`config.mk`:
```
export PLATFORM = ihp-sg13g2
export DESIGN_NAME = antilog_calculator
export DESIGN_NICKNAME = d
export VERILOG_FILES = /design/src/rtl/antilog_calculator.sv
export SDC_FILE = /design/constraint.sdc
export NUM_CORES = 1
export LEC_CHECK = 0
export BUFFER_PORTS_ARGS = -buffer_cell sg13g2_buf_2
export CORE_MARGIN = 35
export CORE_UTILIZATION = 40
export CTS_BUF_LIST = sg13g2_buf_8 sg13g2_buf_16
export CTS_CLUSTER_DIAMETER = 80
export DETAILED_ROUTE_END_ITERATION = 8
export SYNTH_ARGS = -nofsm -noshare
export SYNTH_HDL_FRONTEND = slang
export SYNTH_SLANG_ARGS = --single-unit
```
`constraint.sdc`:
```
create_clock -name clk -period 1.2 [get_ports clk]
set_clock_uncertainty 0.05 [all_clocks]
set_input_delay 0.24 -clock clk [delete_from_list [all_inputs] [get_ports clk]]
set_output_delay 0.24 -clock clk [all_outputs]
set_load 0.02 [all_outputs]
```
`src/rtl/antilog_calculator.sv`:
```
// antilog_calculator
//   Mitchell-style antilog: out_data = floor(2**k * (1 + f)), computed by a
//   bit-serial shifter that moves the accumulator left one place per cycle.
//   A request is taken in IDLE, shifted k times in SHIFT, and the result is
//   held in DONE until the consumer takes it.
//
// Parameters
//   FRAC_W  fraction width of in_frac (weight 2**-FRAC_W per LSB)
//   CHAR_W  characteristic width; result width OUT_W = 2**CHAR_W
//
// Ports
//   clk        clock, rising edge
//   rst_n      asynchronous active-low reset
//   in_valid   request qualifier for in_char / in_frac
//   in_ready   high only in IDLE
//   in_char    characteristic k
//   in_frac    fraction f
//   out_valid  high only in DONE
//   out_ready  consumer accepts out_data
//   out_data   registered result, kept until the next result is written
//
// Build option
//   ANTILOG_BIAS_COMP_EN  when defined, adds a constant +5 bias to the
//                         fraction, saturating at 2**FRAC_W-1.

module antilog_calculator #(
    parameter int FRAC_W = 7,
    parameter int CHAR_W = 4
) (
    input  logic                     clk,
    input  logic                     rst_n,
    input  logic                     in_valid,
    output logic                     in_ready,
    input  logic [CHAR_W-1:0]        in_char,
    input  logic [FRAC_W-1:0]        in_frac,
    output logic                     out_valid,
    input  logic                     out_ready,
    output logic [(2**CHAR_W)-1:0]   out_data
);

    localparam int OUT_W = 2**CHAR_W;
    // Wide enough that the largest shift (k = 2**CHAR_W-1) keeps every bit.
    localparam int ACC_W = FRAC_W + OUT_W;

    typedef enum logic [1:0] {IDLE, SHIFT, DONE} state_t;

    state_t              state_q, state_d;
    logic [ACC_W-1:0]    acc_q, acc_d;
    logic [CHAR_W-1:0]   cnt_q, cnt_d;
    logic [OUT_W-1:0]    out_data_q, out_data_d;
    logic [FRAC_W-1:0]   f_eff;

`ifdef ANTILOG_BIAS_COMP_EN
    // One spare bit catches the carry; a carry means the sum exceeded the
    // largest fraction, so clamp to all-ones.
    logic [FRAC_W:0] frac_sum;
    always_comb begin
        frac_sum = {1'b0, in_frac} + (FRAC_W+1)'(5);
        f_eff    = frac_sum[FRAC_W] ? {FRAC_W{1'b1}} : frac_sum[FRAC_W-1:0];
    end
`else
    assign f_eff = in_frac;
`endif

    assign in_ready  = (state_q == IDLE);
    assign out_valid = (state_q == DONE);
    assign out_data  = out_data_q;

    always_comb begin
        state_d    = state_q;
        acc_d      = acc_q;
        cnt_d      = cnt_q;
        out_data_d = out_data_q;
        case (state_q)
            IDLE: begin
                if (in_valid) begin
                    // Hidden leading one makes the mantissa 1.f.
                    acc_d   = {{(ACC_W-FRAC_W-1){1'b0}}, 1'b1, f_eff};
                    cnt_d   = in_char;
                    state_d = SHIFT;
                end
            end
            SHIFT: begin
                if (cnt_q != '0) begin
                    acc_d = {acc_q[ACC_W-2:0], 1'b0};
                    cnt_d = cnt_q - CHAR_W'(1);
                end else begin
                    // Dropping the low FRAC_W bits is the floor of 2**k*(1+f).
                    out_data_d = acc_q[ACC_W-1:FRAC_W];
                    state_d    = DONE;
                end
            end
            DONE: begin
                if (out_ready) state_d = IDLE;
            end
            default: state_d = IDLE;
        endcase
    end

    always_ff @(posedge clk or negedge rst_n) begin
        if (!rst_n) begin
            state_q    <= IDLE;
            acc_q      <= '0;
            cnt_q      <= '0;
            out_data_q <= '0;
        end else begin
            state_q    <= state_d;
            acc_q      <= acc_d;
            cnt_q      <= cnt_d;
            out_data_q <= out_data_d;
        end
    end

endmodule
```
==> run metrics, run 1 <==
Arr. time, crit path between 1000 and 1500 ps; Primary FF master, synth dfrbpq_1; Initial DRT Pass Iterations 4; Mapped Area ~3500 um2; measured slew at the worst slew-check pin 225 ps; Startpoint Class flip-flop; Final Hold Viols 0; tap cells 0; Vert. Die Dim roughly 160 um; Root Buffer buf_8; yosys warns 1; CTS Sinks 45; most frequent cell after synthesis dfrbpq_1; antenna diode count 0; H-tree Lvls 3; Reg clk slew, reported paths around 30 ps; fin nets ~260; switching pwr 1.56 mW; largest net degree at the start of global routing 9; min-delay src acc_q[21]; TritonCTS clock tree built; Clock Path Buffers 2; unrepaired setup endpoints after global routing false; postcts setup bufs 0; gr usage total ~3.3%; remaining antenna violation count after routing 0; Synth Instances roughly 190; Seq/Total Area, Yosys a little over three fifths; crit path time final approximately 1100 ps; GRT overflow 0; Setup WS post-layout about 90 ps; Routed Metal2 length approximately 3300 um; largest area contributor in the netlist dfrbpq_1; DR WL Metal3 approximately 2700 um; TritonCTS Buffers 9; Seq cells post-synth 45; synthesized area per cell 19.0 um2; gr busiest metal Metal2; vias per cell ~5.5; row count 24; Area contributors post-synth dfrbpq_1 63%, o21ai_1 10%, nand2_1 6.6%; final cycle utilization of the critical path 92.6%; initial antenna violation count 0; synth unique cells 22; max-fanout violation count 0; Die X roughly 160 um; grt Metal4 use 0%; Synth Net Count 200; Leak 296 nW; Critical path origin state_q[0]; P per Cell Area approximately 1400 nW/um2; vias in the first global route approximately 1,500; IR drop worst, VDD 0.0104 V; routed vias 1,336; Ports 33; first-pass GRT wire length about 9400 um; Post-route DRC 0; share of cells above drive strength 1 about 22%; Slew Viols, Final 0; Initial Util between 40% and 50%; total die area ~27,000 um2; critical path peak fanout 8; number of DRC markers in iteration 0 slightly above 60; WL/cell 25.2 um; Reg power frac between 50% and 60%; Post-Route WL 6110 um; IO buf count 32; Metal4 WL between 20 and 30 um; Slew HR 91.0%; setup_tns 0 ps; Comb pwr share a little under a third; internal power 4.26 mW; Core Region roughly 8500 um2; Worst Hold Class reg2reg; Setup crit end kind flip-flop; Max Fclk around 900 MHz; Place WS about 120 ps; status complete, no violations; GR Layer Usage Metal3 5.09%; clock power share between 10% and 20%; post-CTS sizing 0; worst-skew pair later-pin latency roughly 170 ps; final setup fails 0; Reg2Reg Launch Point state_q[0]; most instantiated cells after synthesis 45 x dfrbpq_1, 40 x o21ai_1, 32 x nand2_1; Synth top area share between 60 and 70%; routability cong. 0.490; Area Growth Syn to Fin 17.5%; path type of the worst setup path reg2reg; max-cap violations 0; Metal2 GRT Util under 10%; sw frac 26.9%; Post-CTS Hold Buffers 0; Worst EP required 1200 ps; DP HPWL between 4000 and 5000 um
[cells by family (layout without fill, tap and decap cells)]
logic type	after synthesis	after routing	share of synthesized area [%]
multiplexers	12	12	6.21
AO/OA/AOI/OAI	47	47	12.4
AND/OR/NAND/NOR	53	53	12.5
buffers and inverters	28	85	6.10
flip-flops	45	45	62.8
[worst paths after layout]
path	end	slack (ps)	cells after the start
setup / recovery	cnt_q[0]	90	5
hold / removal	acc_q[22]	230	2
setup reg to reg	cnt_q[0]	90	5
hold reg to reg	acc_q[22]	230	2
max in group asynchronous	out_data[13]	540	2
min in group asynchronous	acc_q[0]	270	1
[placed cells by master, fill, tap and decap left out]
cell	n
nand2b_2	2
nand2b_1	1
inv_1	22
nor2b_1	2
a21oi_1	3
nand2_1	32
mux2_1	12
a22oi_1	4
buf_8	10
o21ai_1	40
nor4_2	1
dfrbpq_1	45
and2_1	3
buf_2	35
nor2_1	8
buf_4	3
or3_1	1
nor3_1	1
nand2_2	1
nor4_1	1
buf_1	14
inv_4	1
[sequential cells by signal (all words and copies together) (netlist names)]
register and flops:
acc_q 23, out_data 16, cnt_q 4, state_q 2
[critical path, cell delays in order (launching register included)]
cell      delay (ps)
dfrbpq_1         220
nor2b_1          220
buf_4            190
and2_1           140
or3_1            110
a22oi_1           60
[metal layers]
metal   up-vias  share of wire (%)
Metal1      756                  -
Metal2      569                 55
Metal3       11                 45
Metal4        0               0.41
Metal5        -                  0
[power groups by stage]
| stage | Combinational, mW | Clock (mW) | Sequential, mW |
|---|---|---|---|
| after CTS | 1.79 | 0.947 | 3.16 |
| after global placement | 1.76 | 0 | 3.16 |
| final | 1.75 | 0.922 | 3.15 |
| after floorplan | 1.18 | 0 | 3.24 |
| after global routing | 1.96 | 1.00 | 3.20 |
| after detailed placement | 1.78 | 0 | 3.18 |
[through the flow]
step                area (um2)  utilization [%]  hold WS, ps  power (mW)  cells
floorplan                 3510                -          212        4.41    185
global placement          3900             45.9          215        4.92    230
detailed placement        3900             45.9          222        4.95    230
CTS                       4120             48.6          218        5.89    242
global route              4120             48.6          227        6.16    242
finish                    4120             48.6          226        5.82    242
[layout make-up]
class,instances,area [um2]
multi-input combinational,112,1090
timing repair buffer,53,486
sequential,45,2200
fill,491,4370
inverter,20,114
clock inverter,3,16.3
clock buffer,9,212
(Power assumes the default switching activity.)
==> inputs of run 2 (changes only) <==
CORE_MARGIN = 20   (was 35)
clock period = 1 ns   (was 1.2 ns; I/O delays follow)
==> run metrics, run 2 (synthesis gave the netlist of run 1 again) <==
CTS Sinks 45; Worst EP required 1000 ps; initial antenna violation count 0; Clock Path Buffers 2; Setup WS post-layout 23.9 ps; max-fanout violation count 0; GRT overflow 0; Setup crit end kind flip-flop; Post-route DRC 0; Largest register FFs 23; Startpoint Class flip-flop; unrepaired setup endpoints after global routing true; vias per cell between 5 and 6; IO buf count 32; fin nets about 270; Ports 33; number of DRC markers in iteration 0 47; Vert. Die Dim about 130 um; Core Region around 8400 um2; Worst Hold Class in2reg; max-cap violations 0; H-tree Lvls 3; CP cell instances buf_8, o21ai_1, nand2b_2, inv_4, buf_8, mux2_1; Initial Util roughly two fifths; Final Hold Viols 0; Initial DRT Pass Iterations 4; Min Hold Slack around 160 ps; total die area about 18,000 um2; Place WS -10.1 ps; WL/cell approximately 24 um; share of cells above drive strength 1 a little over a quarter; vias in the first global route approximately 1,500; P per Cell Area around 1700 nW/um2; path type of the worst setup path reg2reg; commonest cells after routing, fill and taps aside 44 x dfrbpq_1, 40 x o21ai_1, 35 x buf_2; CP dominant cell by count buf_8; critical path peak fanout 8; worst-skew pair later-pin latency around 170 ps; IR drop worst, VDD between 0.015 and 0.02 V; Leak roughly 280 nW; Post-Route WL 6070 um; largest net degree at the start of global routing 9; remaining antenna violation count after routing 0; Root Buffer buf_8; gr usage total around 5%; final cycle utilization of the critical path 97.6%; Crit-path slowest cell dfrbpq_1; Cell Area, Placed roughly 4000 um2; routed vias about 1,400; DP HPWL roughly 4500 um; Largest delay share family, worst path buffers and inverters; TritonCTS clock tree built; final instance area between 4000 and 5000 um2; post-layout util between 50 and 60%; Slew HR 91.2%; crit path time final 976 ps; tap cells 0; Reg clk slew, reported paths ~30 ps; status complete, no violations; Biggest register acc_q; first-pass GRT wire length roughly 9500 um; measured slew at the worst slew-check pin 221 ps; final setup fails 0; antenna diode count 0; Slew Viols, Final 0; buffers and inverters on the worst path 3; Die X approximately 130 um; row count 24; Area Growth Syn to Fin 26.9%; Arr. time, crit path roughly 980 ps; TritonCTS Buffers 9; Pwr Total 7.56 mW; routability cong. 0.493; commonest non-fill, non-tap cell in the layout dfrbpq_1; Max Fclk 1020 MHz; crit-path max cell delay around 190 ps
## run 2: worst paths after layout
path / from / to / slack (ps) / cells after the start
hold reg to reg: out_data[1] / out_data[1] / 230 / 2
hold / removal: out_ready / state_q[1] / 160 / 3
setup reg to reg: state_q[0] / acc_q[6] / 20 / 6
setup / recovery: state_q[0] / acc_q[6] / 20 / 6
max in group asynchronous: rst_n / acc_q[6] / 400 / 2
min in group asynchronous: rst_n / acc_q[0] / 200 / 1
## run 2: what timing repair did
action / in CTS / in global routing
setup endpoints to repair: 11 / 36
pin swaps: 3 / 8
resized for setup: 4 / 20
hold endpoints to repair: 0 / 0
hold buffers: 0 / 0
setup buffers: 2 / 2
## run 2: per-layer routing
metal   vias up  track usage [%]  routed length, um
Metal3        4             7.77               2620
Metal1      789                -                  -
Metal5        -                0                  0
Metal2      619             12.7               3440
Metal4        0                0                 17
## run 2: where the power goes
part / internal, mW / switching (mW)
clock: 0.670 / 0.443
sequential: 3.53 / 0.240
combinational: 1.36 / 1.32
total: 5.55 / 2.00
## run 2: area by class of cell
class | count | area [um2]
clock buffers | 9 | 212
clock inverters | 3 | 16.3
fillers | 469 | 4000
inverters | 20 | 114
multi-input cells | 112 | 1100
flip-flops and latches | 45 | 2210
repair buffers | 64 | 807
## run 2: tightest hold or removal path: cells and delay by family
family / cells / cell delay (ps)
buffers and inverters: 1 / 50
AND/OR/NAND/NOR: 2 / 100
## run 2: through the flow
| stage | setup TNS, ps | std cells |
|---|---|---|
| 2_1_floorplan | -36.0 | 185 |
| 3_3_place_gp | 0 | 237 |
| 3_5_place_dp | -21.9 | 237 |
| 4_1_cts | 0 | 251 |
| 5_1_grt | -649 | 253 |
| 6_report | 0 | 253 |
==> inputs of run 3 (changes only) <==
==> constraint.sdc (replaced) <==
create_clock -name clk -period 1.15 [get_ports clk]
set_clock_uncertainty 0.05 [all_clocks]
set_input_delay 0.23 -clock clk [delete_from_list [all_inputs] [get_ports clk]]
set_output_delay 0.23 -clock clk [all_outputs]
set_load 0.1 [all_outputs]
==> run metrics, run 3 (synthesis gave the netlist of run 1 again) <==
final setup fails 0; Fillers just under 500; Slew HR 90.9%; remaining antenna violation count after routing 0; max-fanout violation count 0; tap cells 0; Initial DRT Pass Iterations 4; measured slew at the worst slew-check pin approximately 230 ps; Largest register FFs 23; unrepaired setup endpoints after global routing false; Core Region about 8400 um2; routed vias about 1,400; Arr. time, crit path 800 ps; IO buf count 32; routability cong. a little under 0.5; TritonCTS Buffers 9; worst-skew pair later-pin latency 170 ps; Critical path origin state_q[0]; Min Hold Slack roughly 200 ps; WL/cell ~23 um; Clock Path Buffers 2; row count 24; Slew Viols, Final 0; Final Hold Viols 0; Biggest register acc_q; register area between 2000 and 2500 um2; vias in the first global route roughly 1,400; post-CTS sizing 0; area of the multi-input gates between 1000 and 1500 um2; P per Cell Area roughly 1600 nW/um2; Worst Hold Class in2reg; postcts setup bufs 0; DP HPWL ~4300 um; H-tree Lvls 3; setup_tns 0 ps; max-cap violations 0; CTS Sinks 45; vias per cell around 5.6; fin nets about 260; Initial Util 41.5%; TritonCTS clock tree built; Setup crit end kind output port; Area Growth Syn to Fin 17.8%; commonest cells after routing, fill and taps aside 45 x dfrbpq_1, 40 x o21ai_1, 38 x buf_2; Ports 33; DR WL Metal3 around 2500 um; min-delay src out_ready; Max Fclk slightly above 900 MHz; initial antenna violation count 0; Metal4 WL roughly 34 um; first-pass GRT wire length around 9000 um; Die X roughly 130 um; Post-route DRC 0; status complete, no violations; Reg clk slew, reported paths 30 ps; Vert. Die Dim ~130 um; share of cells above drive strength 1 a little under a quarter; Post-CTS Hold Buffers 0; path type of the worst setup path reg2out; GRT overflow 0; antenna diode count 0; Worst EP required 870 ps; gr usage total under 10%; Root Buffer buf_8; number of DRC markers in iteration 0 62; final cycle utilization of the critical path around 94%; total die area 17,900 um2; crit path time final ~1100 ps; Routed Metal2 length slightly above 3000 um; critical path peak fanout 5; IR drop worst, VDD approximately 0.015 V; Reg2Reg Launch Point cnt_q[1]; commonest non-fill, non-tap cell in the layout dfrbpq_1; Leak slightly below 300 nW; Startpoint Class flip-flop; internal reg-to-reg setup slack about 80 ps; largest net degree at the start of global routing 9; Post-Route WL ~5600 um
[run 3: cell types whose count changed in the layout (fill, tap and decap cells not counted)]
cell      delta
buf_16       -4
nor2b_1      +1
buf_8        -5
buf_4        -3
and2_1       +1
nor2b_2      -1
nor2_2       +1
and2_2       -1
nor2_1       -1
dfrbpq_2     -1
buf_2        +3
dfrbpq_1     +1
[run 3: area by class of cell]
class                   instances  area share [%]
flip-flops and latches         45            53.3
multi-input cells             112            26.5
repair buffers                 55            11.9
clock buffers                   9            5.14
inverters                      20            2.77
clock inverters                 3           0.395
[run 3: final timing paths]
kind | cells after the start | end
worst max register to register | 6 | out_data[9]
worst max-delay path | 3 | out_valid
min in group asynchronous | 1 | acc_q[7]
worst min-delay path | 3 | state_q[1]
worst min register to register | 2 | acc_q[11]
max in group asynchronous | 3 | out_data[8]
[run 3: where the power goes]
| group | switching (mW) | internal (mW) |
|---|---|---|
| clock | 0.375 | 0.582 |
| combinational | 1.69 | 0.824 |
| sequential | 0.229 | 3.06 |
| total | 2.30 | 4.47 |
[run 3: worst max-delay path: stages, from the launching register on]
cell and delay [ps]:
dfrbpq_1 200, buf_1 130, nor2_2 80, buf_2 220
[run 3: per-layer routing]
layer / up-vias / share of wire, % / track usage [%]
Metal1: 765 / - / -
Metal5: - / 0 / 0
Metal4: 0 / 0.61 / 0
Metal2: 594 / 55 / 12.5
Metal3: 10 / 44 / 7.13
[run 3: metrics by stage]
stage | total power, mW | instance area, um2 | util (%) | setup WS, ps | std cells
final | 6.77 | 4130 | 48.9 | 65.3 | 244
after global placement | 5.80 | 3900 | 46.2 | 67.7 | 232
after detailed placement | 5.85 | 3900 | 46.2 | 27.5 | 232
after CTS | 6.81 | 4130 | 48.9 | 31.7 | 244
after floorplan | 5.29 | 3510 | - | 8.96 | 185
after global routing | 7.12 | 4130 | 48.9 | 2.20 | 244
